## src/rtl/reducer_ctrl.sv

```systemverilog
// reducer_ctrl -- tile-level sequencer for the reducer datapath.
//
// Walks the output tiles of one layer. For each tile it optionally reads the
// stored input psums, waits for the PE array's multiplier matrix, and hands
// the reduced final_psum vector to the output-psum buffer under a
// valid/ready handshake. It also drives the reducer's layer_type and
// ipsum_add_en controls.
//
// Optional feature (compile-time macro REDUCER_CTRL_PERF_EN):
//   defined   -> perf_stall_cnt counts WAIT_MUL cycles without mul_valid plus
//                WRITE cycles without opsum_wr_ready; it saturates, clears on
//                an accepted start and holds after done.
//   undefined -> perf_stall_cnt is tied to 0 and no counter exists.
//
// Ports:
//   clk, rst_n          clock, synchronous active-low reset
//   start               one-cycle layer start (only honoured in IDLE)
//   cfg_layer_type      POINTWISE(0) / DEPTHWISE(1), latched on start
//   cfg_ipsum_en        accumulate onto stored input psums, latched on start
//   cfg_tile_num        number of tiles in the layer (0 allowed)
//   busy, done          layer status / one-cycle end-of-layer pulse
//   layer_type          latched layer type to the reducer
//   ipsum_add_en        reducer adds input psums (WRITE cycles only)
//   ipsum_rd_en/addr    input-psum buffer read strobe and tile index
//   mul_valid/ready     PE-array multiplier matrix handshake
//   opsum_wr_valid/addr output-psum buffer write request and tile index
//   opsum_wr_ready      output buffer accepts the write
//   perf_stall_cnt      optional stall counter

module reducer_ctrl #(
    parameter int ADDR_W = 8,
    parameter int PERF_W = 32
) (
    input  logic              clk,
    input  logic              rst_n,
    input  logic              start,
    input  logic              cfg_layer_type,
    input  logic              cfg_ipsum_en,
    input  logic [ADDR_W-1:0] cfg_tile_num,
    output logic              busy,
    output logic              done,
    output logic              layer_type,
    output logic              ipsum_add_en,
    output logic              ipsum_rd_en,
    output logic [ADDR_W-1:0] ipsum_rd_addr,
    input  logic              mul_valid,
    output logic              mul_ready,
    output logic              opsum_wr_valid,
    output logic [ADDR_W-1:0] opsum_wr_addr,
    input  logic              opsum_wr_ready,
    output logic [PERF_W-1:0] perf_stall_cnt
);

    typedef enum logic [2:0] {
        IDLE     = 3'd0,
        RD_IPSUM = 3'd1,
        WAIT_MUL = 3'd2,
        WRITE    = 3'd3,
        DONE     = 3'd4
    } state_t;

    localparam logic [ADDR_W-1:0] ADDR_ONE = {{(ADDR_W-1){1'b0}}, 1'b1};

    state_t            state;
    state_t            state_nxt;
    logic [ADDR_W-1:0] tile_idx;
    logic [ADDR_W-1:0] tile_idx_nxt;
    logic [ADDR_W-1:0] tile_num_q;
    logic              ipsum_en_q;
    logic              start_acc;
    logic              last_tile;

    assign start_acc = (state == IDLE) && start;

    // tile_num_q is at least 1 whenever WRITE is reachable, so no underflow.
    assign last_tile = (tile_idx == (tile_num_q - ADDR_ONE));

    // The write handshake and the matrix release happen in the same cycle,
    // so mul_ready follows the buffer's ready combinationally.
    assign mul_ready = opsum_wr_valid && opsum_wr_ready;

    always_comb begin
        state_nxt    = state;
        tile_idx_nxt = tile_idx;
        case (state)
            IDLE: begin
                if (start) begin
                    tile_idx_nxt = '0;
                    if (cfg_tile_num == '0)
                        state_nxt = DONE;
                    else if (cfg_ipsum_en)
                        state_nxt = RD_IPSUM;
                    else
                        state_nxt = WAIT_MUL;
                end
            end
            RD_IPSUM: state_nxt = WAIT_MUL;
            WAIT_MUL: begin
                if (mul_valid)
                    state_nxt = WRITE;
            end
            WRITE: begin
                if (opsum_wr_ready) begin
                    tile_idx_nxt = tile_idx + ADDR_ONE;
                    if (last_tile)
                        state_nxt = DONE;
                    else if (ipsum_en_q)
                        state_nxt = RD_IPSUM;
                    else
                        state_nxt = WAIT_MUL;
                end
            end
            DONE:    state_nxt = IDLE;
            default: state_nxt = IDLE;
        endcase
    end

    // Outputs are registered decodes of the next state, so they line up with
    // the state register and are glitch-free. Addresses read as 0 whenever
    // their strobe is low.
    always_ff @(posedge clk) begin
        if (!rst_n) begin
            state          <= IDLE;
            tile_idx       <= '0;
            tile_num_q     <= '0;
            ipsum_en_q     <= 1'b0;
            layer_type     <= 1'b0;
            busy           <= 1'b0;
            done           <= 1'b0;
            ipsum_add_en   <= 1'b0;
            ipsum_rd_en    <= 1'b0;
            ipsum_rd_addr  <= '0;
            opsum_wr_valid <= 1'b0;
            opsum_wr_addr  <= '0;
        end else begin
            state    <= state_nxt;
            tile_idx <= tile_idx_nxt;
            if (start_acc) begin
                layer_type <= cfg_layer_type;
                ipsum_en_q <= cfg_ipsum_en;
                tile_num_q <= cfg_tile_num;
            end
            busy           <= (state_nxt != IDLE);
            done           <= (state_nxt == DONE);
            ipsum_rd_en    <= (state_nxt == RD_IPSUM);
            ipsum_rd_addr  <= (state_nxt == RD_IPSUM) ? tile_idx_nxt : '0;
            opsum_wr_valid <= (state_nxt == WRITE);
            opsum_wr_addr  <= (state_nxt == WRITE) ? tile_idx_nxt : '0;
            // WRITE is never entered straight from IDLE, so ipsum_en_q is
            // already the latched value here.
            ipsum_add_en   <= (state_nxt == WRITE) && ipsum_en_q;
        end
    end

`ifdef REDUCER_CTRL_PERF_EN
    localparam logic [PERF_W-1:0] PERF_ONE = {{(PERF_W-1){1'b0}}, 1'b1};

    logic [PERF_W-1:0] stall_cnt;
    logic              stall;

    assign stall = ((state == WAIT_MUL) && !mul_valid) ||
                   ((state == WRITE) && !opsum_wr_ready);

    always_ff @(posedge clk) begin
        if (!rst_n)
            stall_cnt <= '0;
        else if (start_acc)
            stall_cnt <= '0;
        else if (stall && (stall_cnt != '1))
            stall_cnt <= stall_cnt + PERF_ONE;
    end

    assign perf_stall_cnt = stall_cnt;
`else
    assign perf_stall_cnt = '0;
`endif

endmodule

```

## config.mk

```make
export PLATFORM = ihp-sg13g2
export DESIGN_NAME = reducer_ctrl
export DESIGN_NICKNAME = d
export VERILOG_FILES = /design/src/rtl/reducer_ctrl.sv
export SDC_FILE = /design/constraint.sdc
export NUM_CORES = 1
export LEC_CHECK = 0
export BUFFER_PORTS_ARGS = -buffer_cell sg13g2_buf_2
export CAP_MARGIN = 20
export CORE_ASPECT_RATIO = 0.6
export CORE_UTILIZATION = 40
export DETAILED_ROUTE_END_ITERATION = 7
export PLACE_DENSITY_LB_ADDON = 0.3
export REMOVE_ABC_BUFFERS = 1
export SKIP_LAST_GASP = 1
export SYNTH_ARGS = -nofsm -noshare
export SYNTH_HDL_FRONTEND = slang
export SYNTH_SLANG_ARGS = --single-unit
```

## constraint.sdc

```tcl
create_clock -name clk -period 1.7 [get_ports clk]
set_input_delay 0.085 -clock clk [delete_from_list [all_inputs] [get_ports clk]]
set_output_delay 0.085 -clock clk [all_outputs]
set_load 0.005 [all_outputs]
```

* After elaboration in Yosys (flattened, before gate mapping)
Index checks and enable logic that the tools add are counted.
** Storage, ports and cells
- Bits in registers :: 42
- Logic and storage cells :: 40
- Output and inout bits :: 55
- Bits of input ports :: 15
** Operators by class
- Mux-type cells :: 11
- Equality and inequality tests :: 7
- $add $sub $neg :: 2
- Reductions and logical operators :: 8
** Operator list (number)
- $mux W8 :: 2
- $pmux W8 S2 :: 1
- $mux W3 :: 5
- $pmux W3 S4 :: 1
- $eq A3 B2 Y1 const B :: 3
- $add A8 B1 Y8 const B :: 1
- $eq A8 B8 Y1 :: 1
- $logic_not A8 Y1 :: 1
- $sub A8 B1 Y8 const B :: 1
- $eq A3 B1 Y1 const B :: 2
- $mux W2 :: 2
- $reduce_and A2 Y1 :: 2
- $eq A3 B3 Y1 const B :: 1
- $logic_and A1 B1 Y1 :: 3
- $logic_not A3 Y1 :: 1
- $reduce_bool A3 Y1 :: 1

* Longest topological paths before layout
Gate-level depths: netlist of run 1.
- Word-level depth :: 7
- Depth in mapped cells :: 8
- Gate-level depth less buffers :: 7

* Least setup slack after synthesis of run 1
Ideal clock, no wire load.
- Kind :: register to register
- From :: reg tile_num_q[1]
- To :: reg ipsum_rd_addr[1]
- Path slack :: 0.315 ns
- Arrival :: 1.252 ns
- Required time :: 1.567 ns
- Period minus slack after synthesis :: 1.385 ns
- Cell stages (with the launch flop) :: 8
- Buffers on the path :: 0
- Library setup time :: 0.133 ns
- Cell sequence :: dfrbpq_1 or4_1 nor3_1 mux2_1 or3_1 o21ai_1 nand2_2 nor3_1
** Between the ends
- Cells in the longest elaborated chain, start to end :: 7
** Ends and longest elaborated chain
- start: declaration :: RTL line 68 : logic [ADDR_W-1:0] tile_num_q;
- start signal: assignment :: RTL line 141 : tile_num_q <= cfg_tile_num;
- $sub A8 B1 Y8 :: RTL line 76 : assign last_tile = (tile_idx == (tile_num_q - ADDR_ONE));
- $eq A8 B8 Y1 :: RTL line 76
- $mux W3 :: RTL line 105 : if (last_tile)
- $mux W3 :: RTL line 103 : if (opsum_wr_ready) begin
- $pmux W3 S4 :: RTL line 85 : case (state)
- $eq A3 B1 Y1 :: RTL line 146 : ipsum_rd_addr <= (state_nxt == RD_IPSUM) ? tile_idx_nxt : '0;
- $reduce_and A2 Y1 (no source line)
- end signal: assignment :: RTL line 146
- end: declaration :: RTL line 45 : output logic [ADDR_W-1:0] ipsum_rd_addr,
Every way passes these cells.
A chain may end at the register's enable or synchronous reset.

* Worst setup path after layout of run 1
- From :: reg tile_num_q[1]
- To :: reg ipsum_rd_addr[5]
The elaborated chain is that of the path after synthesis.

==> results.md, run 1 <==
* Cell count after placement at 316
* Outcome: completed
* Global-route wire length before repair at 11.5 mm
* Die height at 111 um
* Max-fanout violation count at 0
* Die area at 18,100 sq um
* Worst-Skew Late Latency at 0.23 ns
* Tapcells at 0
* Final GP Congestion at 0.502
* TritonCTS Buffers at 9
* DR vias at 1,578
* Worst-path fanout max at 8
* GRT Util Overall at 5.70%
* Port bufs at 37
* Worst clock skew at 0.00579 ns
* Pleak at 0.293 uW
* P&R area growth vs syn at 20.7%
* Clk slew on worst S/H paths at 0.05 ns
* RR Startpoint: tile_num_q[1]
* Fin. Hold Viols at 0
* Tightest Pin Transition at 0.324 ns
* Flops & latches, synth at 41
* Synth Instances at 237
* Maximum VDD drop at 4.14 mV
* Max Cap Viol at 0
* Worst hold start: rst_n
* Share of cells above drive strength 1 at 15.9%
* Synth Warn # at 1
* Post-DP HPWL at 5.79 mm
* Syn Std Cell Area at 3880 sq um
* Setup WS post-layout at 0.139 ns
* FP Rows at 19
* Worst setup SP type: flip-flop
* Number of global-route vias before repair at 1,751
* WL/cell at 21.5 um
* Remaining global-route overflow at 0
* Post-synthesis sequential area ratio at 51.7%
* H-Tree Depth at 3
* Fraction of the cycle the final worst path needs at 91.8%
* Die W at 162 um
* Core ar. at 9100 sq um
* WL final at 7.14 mm
* Min-Delay Path Class: in2reg
* Antenna diodes at 0
* Min-Delay Endpoint: layer_type
* Initial antenna violation count at 0
* Clk root buf: buf_4
* Max Slew Vio Count at 0
* Via-to-Cell Ratio at 4.74
* Setup Slack @ Placement at 0.0780 ns
* Drt drc at 0
* WP data arrival at 1.66 ns
* TNS Setup at 0 ns
* R2R Path End: ipsum_rd_addr[5]
* Worst rel slew slack at 87.1%
* Req. time, crit path at 1.80 ns
* WS Path Type: reg2reg
* Fin nets at 343
* Clock sinks at 41
* DRT Pass-1 Iters at 4
* Post-layout min period at 1.56 ns
* Initial Util at 42.7%
* Initial drt markers at 124
* I/O pins at 70
* Design Area, Final at 4680 sq um
* Non-Filler Instances at 333
* Largest net degree at the start of global routing at 9
* Mean cell area of the mapped netlist at 16.4 sq um
* CTS tree: done
* Endpoints failing setup at 0
* Antenna Violating Nets Remaining at 0
* Hold Path Cell Cnt at 2
* Yosys cell types at 32
* Clk buf depth at 2
* Fmax at 641 MHz
* R2R depth at 8
* Reg2reg setup slack at 0.14 ns
* Hold buffer count at CTS at 0
* Crit. End Element: flip-flop
* PD cells at 424 nW/um^2
* Placed inst area at 4510 sq um
[sequential cells by signal (all words and copies together) (netlist names)]
name	cells
ipsum_add_en	1
busy	1
ipsum_en_q	1
layer_type	1
tile_idx	8
tile_num_q	8
opsum_wr_valid	1
state	2
done	1
opsum_wr_addr	8
ipsum_rd_addr	8
ipsum_rd_en	1
[synth_stat cells, drive strengths merged]
master   n  share of area (%)
nand4    2               0.56
a21o     1               0.33
or4      1               0.37
nor4     6                2.8
nand2b   9                2.1
inv     13                1.8
xor2     4                1.5
or2      2               0.47
a221oi   1               0.37
buf     38                7.5
or3      1               0.33
and3     2               0.65
nand3    9                2.1
xnor2    4                1.5
nor3     9                2.3
nand2    9                1.8
mux2    12                5.6
and4     1               0.37
nand3b   3               0.98
nor2b    4               0.93
o21ai   11                2.6
and2    16                3.7
dfrbpq  41                 52
tiehi    1               0.19
nor2    27                5.0
a21oi    8                1.9
tielo    1               0.19
a22oi    1               0.28
[routing by layer]
metal	share of wire, %	wire length (um)	global-route usage, %
Metal3	47	3350	10.2
Metal4	0.18	13	0
Metal2	53	3780	12.9
Metal5	0	0	0
[worst max-delay path by stage]
stage                   from          endpoint  slack [ns]  depth (start not counted)
2_1_floorplan  tile_num_q[1]  ipsum_rd_addr[1]        0.32                          7
6_report       tile_num_q[1]  ipsum_rd_addr[5]        0.14                          8
3_5_place_dp   tile_num_q[1]  ipsum_rd_addr[5]        0.08                          8
3_3_place_gp   tile_num_q[1]  ipsum_rd_addr[1]        0.16                          8
5_1_grt        tile_num_q[1]  ipsum_rd_addr[5]       -0.01                          8
4_1_cts        tile_num_q[1]  ipsum_rd_addr[5]        0.06                          8
[cell families after synthesis]
group                     count (synthesis)  synth area share [%]
AOI/OAI and AO/OA                        22                  5.42
xor gates and xnor gates                  8                  2.99
buffers and inverters                    51                  9.35
DFF                                      41                  51.7
muxes                                    12                  5.61
other                                     2                 0.374
and+or+nand+nor                         101                  24.5
[power breakdown]
part           internal, uW  total [uW]  switching [uW]
sequential             1340        1350            14.2
clock                   207         437             230
combinational          86.8         200             113
[critical path, cell delays in order (launching register included)]
cell      delay, ns
dfrbpq_1       0.23
or4_1          0.26
nor3_1         0.12
mux2_1         0.20
or3_1          0.17
o21ai_1        0.15
nand2_2        0.08
buf_2          0.13
nor3_1         0.09
[through the flow]
stage                     hold WS (ns)  utilization, %  total power, uW
after global routing            0.0121            51.5             2070
final                           0.0355            51.5             1990
after global placement           0.272            49.5             1550
after detailed placement         0.277            49.5             1560
after floorplan                  0.172               -             1500
after CTS                       0.0256            51.4             2000
[area by class of cell]
class	count	area, sq um
clock buffer	9	131
multi-input combinational	143	1500
timing repair buffer	47	410
clock inverter	7	38.1
fill	527	4420
sequential	41	2010
inverter	13	70.8
tie	73	530
[layout by cell type (no fill, tap or decap), types with 9 or more instances in the layout]
cell type  count
dfrbpq_1      41
tiehi         41
buf_2         38
tielo         32
nor2_1        27
inv_1         20
and2_1        16
mux2_1        12
o21ai_1       11
nand3_1        9
nand2b_1       9
buf_4          9
buf_1          9
[timing repair]
item / 4_1_cts / 5_1_grt
resized for setup: 0 / 1
setup endpoints to repair: 0 / 8
setup buffers: 0 / 1
(Power assumes the default switching activity.)
==> inputs of run 2 (changes only) <==
--- a/config.mk
+++ b/config.mk
@@ -10,9 +10,11 @@
 export CORE_ASPECT_RATIO = 0.6
 export CORE_UTILIZATION = 40
 export DETAILED_ROUTE_END_ITERATION = 7
-export PLACE_DENSITY_LB_ADDON = 0.3
+export GPL_TIMING_DRIVEN = 0
+export PLACE_DENSITY = 0.72
 export REMOVE_ABC_BUFFERS = 1
 export SKIP_LAST_GASP = 1
+export SLEW_MARGIN = 10
 export SYNTH_ARGS = -nofsm -noshare
 export SYNTH_HDL_FRONTEND = slang
 export SYNTH_SLANG_ARGS = --single-unit
==> results.md, run 2 (synthesis gave the netlist of run 1 again) <==
* P&R area growth vs syn at 20.6% (about the same)
* WP data arrival at 1.67 ns (about the same)
* RSZ-0062 raised after global routing: false
* Most frequent cells in the layout: 41 x tiehi, 39 x dfrbpq_1, 39 x buf_2
* Worst clock skew at 0.00348 ns (-0.00232 ns)
* Clock sinks at 41 (unchanged)
* Remaining global-route overflow at 0 (unchanged)
* Post-DP HPWL at 5.89 mm (+1.8%)
* Min-Delay Path Class: in2reg
* Metal3 WL at 3.38 mm (+0.83%)
* Fraction of the cycle the final worst path needs at 92.0% (+0.22 points)
* Crit. End Element: flip-flop
* R2R depth at 8 (unchanged)
* GRT Util Overall at 5.67% (-0.033 points)
* Pleak at 0.292 uW (-0.50%)
* Routed Metal2 length at 3.79 mm (+0.32%)
* Initial Util at 42.7% (unchanged)
* Critical Path End: ipsum_rd_addr[5]
* Clk root buf: buf_4
* Die height at 111 um (unchanged)
* WS Path Type: reg2reg
* Drt drc at 0 (unchanged)
* Reg2reg setup slack at 0.14 ns (about the same)
* Antenna diodes at 0 (unchanged)
* Max-fanout violation count at 0 (unchanged)
* Fin. Hold Viols at 0 (unchanged)
* Metal4 wire len at 68 um (+420%)
* DR vias at 1,581 (+0.19%)
* Commonest non-fill, non-tap cell in the layout: tiehi
* Post-layout min period at 1.56 ns (+0.00377 ns)
* Max Slew Vio Count at 0 (unchanged)
* CTS tree: done
* Number of global-route vias before repair at 1,685 (-3.8%)
* H-Tree Depth at 3 (unchanged)
* WL/cell at 21.9 um (+1.9%)
* R2R Path End: ipsum_rd_addr[5]
* Tightest Pin Transition at 0.321 ns (-0.00260 ns)
* Fmax at 639 MHz (-0.24%)
* Worst hold margin at 0.0385 ns (+0.00296 ns)
* Endpoints failing setup at 0 (unchanged)
* Clk slew on worst S/H paths at 0.04 ns (about the same)
* Final design utilization at 51.5% (about the same)
* Clk buf depth at 2 (unchanged)
* Die area at 18,100 sq um (unchanged)
* WL final at 7.24 mm (+1.3%)
* Worst rel slew slack at 87.2% (+0.10 points)
* Initial antenna violation count at 0 (unchanged)
* Worst-Skew Late Latency at 0.23 ns (about the same)
* Worst-path fanout max at 8 (unchanged)
* Final GP Congestion at 0.490 (-2.5%)
* Worst setup SP type: flip-flop
* PD cells at 425 nW/um^2 (+0.13%)
* Maximum VDD drop at 6.63 mV (+60%)
* Max Cap Viol at 0 (unchanged)
* Fin nets at 341 (-0.58%)
* Die W at 162 um (unchanged)
* Antenna Violating Nets Remaining at 0 (unchanged)
* Design Area, Final at 4680 sq um (about the same)
* Share of cells above drive strength 1 at 17.2% (+1.3 points)
* Outcome: completed
* Via-to-Cell Ratio at 4.78 (+0.80%)
* Tapcells at 0 (unchanged)
* FP Rows at 19 (unchanged)
* Largest net degree at the start of global routing at 9 (unchanged)
* TritonCTS Buffers at 9 (unchanged)
* I/O pins at 70 (unchanged)
* Core ar. at 9100 sq um (unchanged)
* Global-route wire length before repair at 11.3 mm (-2.4%)
* RR Startpoint: tile_num_q[3]
* Placed inst area at 4490 sq um (-0.32%)
* TNS Setup at 0 ns (unchanged)
* DRT Pass-1 Iters at 4 (unchanged)
* CP Launch Point: tile_num_q[3]
* Req. time, crit path at 1.80 ns (about the same)
* Port bufs at 37 (unchanged)
* Initial drt markers at 169 (+36%)
## run 2: cell count changes in the layout (fill, tap and decap cells not counted)
| cell | before | now |
|---|---|---|
| nor3_2 | 1 | 2 |
| nor3_1 | 8 | 7 |
| dfrbpq_2 | 0 | 2 |
| buf_2 | 38 | 39 |
| dfrbpq_1 | 41 | 39 |
| buf_1 | 9 | 6 |
## run 2: power breakdown
group          switching (uW)  total (uW)  internal, uW
registers                17.0        1350          1340
clock network             230         437           207
logic                     111         198          86.9
total                     357        1990          1630
## run 2: critical path: stages (launching register included)
cell,delay (ns)
dfrbpq_1,0.22
or4_1,0.26
nor3_2,0.09
mux2_1,0.20
or3_1,0.19
o21ai_1,0.18
nand2_2,0.08
buf_2,0.13
nor3_1,0.08
## run 2: routing by layer
metal	vias to the layer above	share of wire (%)	global-route usage, %
Metal5	-	0	0
Metal4	0	0.94	0
Metal3	16	47	9.42
Metal2	668	52	13.8
Metal1	897	-	-
## run 2: worst min path at each step
stage | to | startpoint | cells past startpoint
after floorplan | done | rst_n | 1
after global placement | ipsum_add_en | ipsum_en_q | 1
after detailed placement | ipsum_add_en | ipsum_en_q | 1
after CTS | state[0] | rst_n | 2
after global routing | state[0] | rst_n | 2
final | state[0] | rst_n | 2
## run 2: cell type report
class	instances	area [sq um]
fill	538	4420
timing repair buffer	45	397
tie	73	530
clock inverter	7	38.1
inverter	13	70.8
clock buffer	9	131
sequential	41	2010
multi-input combinational	143	1500
## run 2: timing repair
| item | 4_1_cts | 5_1_grt |
|---|---|---|
| hold buffers | 0 | 0 |
| setup endpoints to repair | 0 | 9 |
| setup buffers | 0 | 1 |
| resized for setup | 0 | 5 |
| endpoints found under the hold margin | 0 | 0 |
## run 2: per-stage QoR
step | std cells | power [uW] | setup slack (ns)
finish | 331 | 1990 | 0.135
global route | 331 | 2070 | 0.00765
CTS | 330 | 1990 | 0.0228
detailed placement | 314 | 1560 | 0.0439
global placement | 307 | 1550 | -0.0430
floorplan | 270 | 1500 | 0.315
==> inputs of run 3 (changes only) <==
--- a/config.mk
+++ b/config.mk
@@ -11,7 +11,6 @@
 export CORE_UTILIZATION = 40
 export DETAILED_ROUTE_END_ITERATION = 7
 export GPL_TIMING_DRIVEN = 0
-export PLACE_DENSITY = 0.72
 export REMOVE_ABC_BUFFERS = 1
 export SKIP_LAST_GASP = 1
 export SLEW_MARGIN = 10
==> results.md, run 3 (synthesis gave the netlist of run 1 again) <==
* Initial Util at 42.7% (unchanged)
* Drt drc at 0 (unchanged)
* Fin nets at 342 (+0.29%)
* Max Cap Viol at 0 (unchanged)
* Max-fanout violation count at 0 (unchanged)
* DR vias at 1,574 (-0.44%)
* H-Tree Depth at 3 (unchanged)
* Most frequent cells in the layout: 41 x dfrbpq_1, 41 x tiehi, 38 x buf_2
* TNS Setup at 0 ns (unchanged)
* Worst-Skew Late Latency at 0.23 ns (about the same)
* FILL cells at 541 (+0.56%)
* WL final at 7.10 mm (-1.9%)
* Clk root buf: buf_4
* Final GP Congestion at 0.501 (+2.3%)
* Remaining global-route overflow at 0 (unchanged)
* RSZ-0062 raised after global routing: true
* Worst setup SP type: flip-flop
* Req. time, crit path at 1.79 ns (about the same)
* Clk buf depth at 2 (unchanged)
* TritonCTS Buffers at 9 (unchanged)
* Initial drt markers at 112 (-34%)
* Endpoints failing setup at 0 (unchanged)
* Share of cells above drive strength 1 at 16.3% (-0.96 points)
* Tapcells at 0 (unchanged)
* Clk slew on worst S/H paths at 0.05 ns (about the same)
* Final design utilization at 51.5% (about the same)
* Pleak at 0.291 uW (-0.17%)
* R2R depth at 8 (unchanged)
* Port bufs at 37 (unchanged)
* Tightest Pin Transition at 0.310 ns (-0.0119 ns)
* Post-layout min period at 1.55 ns (-0.0112 ns)
* Antenna Violating Nets Remaining at 0 (unchanged)
* Die area at 18,100 sq um (unchanged)
* GRT Util Overall at 5.58% (-0.083 points)
* Clock power frac at 21.9% (about the same)
* Fraction of the cycle the final worst path needs at 91.4% (-0.66 points)
* WS Path Type: reg2reg
* Internal at 1630 uW (about the same)
* Seq pwr share at 68.2% (about the same)
* Number of global-route vias before repair at 1,734 (+2.9%)
* PD cells at 424 nW/um^2 (-0.21%)
* Max Slew Vio Count at 0 (unchanged)
* Die height at 111 um (unchanged)
* Fin. Hold Viols at 0 (unchanged)
* NetSw at 355 uW (-0.76%)
* Fmax at 644 MHz (+0.72%)
* FP Rows at 19 (unchanged)
* Die W at 162 um (unchanged)
* Post-DP HPWL at 5.66 mm (-3.9%)
* Outcome: completed
* Min-Delay Path Class: in2reg
* Core ar. at 9100 sq um (unchanged)
* DRT Pass-1 Iters at 4 (unchanged)
* Worst-path fanout max at 8 (unchanged)
* Reg2reg setup slack at 0.15 ns (about the same)
* Initial antenna violation count at 0 (unchanged)
* Antenna diodes at 0 (unchanged)
* Part of the power in combinational logic at 10.0% (about the same)
* Via-to-Cell Ratio at 4.74 (-0.74%)
* WL/cell at 21.4 um (-2.2%)
* Largest net degree at the start of global routing at 9 (unchanged)
* Global-route wire length before repair at 11.1 mm (-1.0%)
* Worst clock skew at 0.00543 ns (+0.00195 ns)
* Hold Path Cell Cnt at 2 (unchanged)
* Sw Share at 17.9% (-0.11 points)
* Clock sinks at 41 (unchanged)
* Crit. End Element: flip-flop
* P&R area growth vs syn at 20.7% (about the same)
* Worst rel slew slack at 87.7% (+0.48 points)
* I/O pins at 70 (unchanged)
* CTS tree: done
* Maximum VDD drop at 4.85 mV (-27%)
* WP data arrival at 1.65 ns (-0.02 ns)
run 3: changes by cell type in the layout (fill, tap and decap cells not counted), sizes merged:
cell,change
buf,+1
run 3: metal layers:
metal   wire length [um]  track usage (%)
Metal2              3650             12.6
Metal3              3400             10.0
Metal4                51                0
Metal5                 0                0
run 3: path summary, 6_finish.rpt:
check	startpoint	end
setup / recovery	tile_num_q[1]	ipsum_rd_addr[1]
hold / removal	rst_n	state[0]
setup reg to reg	tile_num_q[1]	ipsum_rd_addr[1]
hold reg to reg	ipsum_en_q	ipsum_add_en
run 3: metrics by stage:
step	total power (uW)	cells	setup slack, ns	hold WS [ns]	cell area [sq um]
finish	1990	332	0.147	0.0338	4680
floorplan	1500	270	0.315	0.172	4110
global route	2070	332	-0.0130	0.0125	4680
CTS	1990	330	0.0320	0.0261	4660
detailed placement	1560	314	0.0226	0.275	4490
global placement	1550	307	-0.0577	0.281	4440
run 3: worst max-delay path, cell delays in order (launching register included):
cell	delay, ns
dfrbpq_1	0.24
or4_1	0.27
nor3_2	0.09
mux2_1	0.20
or3_1	0.18
o21ai_1	0.14
nand2_2	0.08
buf_2	0.13
nor3_1	0.09
run 3: layout make-up:
| cell class | count | area, sq um | share of cell area [%] |
|---|---|---|---|
| inverter | 13 | 70.8 | 1.51 |
| timing repair buffer | 46 | 403 | 8.60 |
| multi-input combinational | 143 | 1500 | 32.1 |
| clock buffer | 9 | 131 | 2.79 |
| tie | 73 | 530 | 11.3 |
| clock inverter | 7 | 38.1 | 0.813 |
| sequential | 41 | 2010 | 42.9 |
run 3: timing repair:
action	4_1_cts	5_1_grt
hold buffers	0	0
resized for setup	1	1
endpoints found under the setup margin	1	9
pin swaps	0	2
gates cloned	0	0
setup buffers	0	2
run 3: power by group through the flow:
stage / combinational [uW] / sequential [uW] / clock [uW]
3_3_place_gp: 181 / 1370 / 0
2_1_floorplan: 132 / 1370 / 0
4_1_cts: 191 / 1350 / 451
3_5_place_dp: 189 / 1370 / 0
5_1_grt: 225 / 1350 / 492
6_report: 198 / 1350 / 434
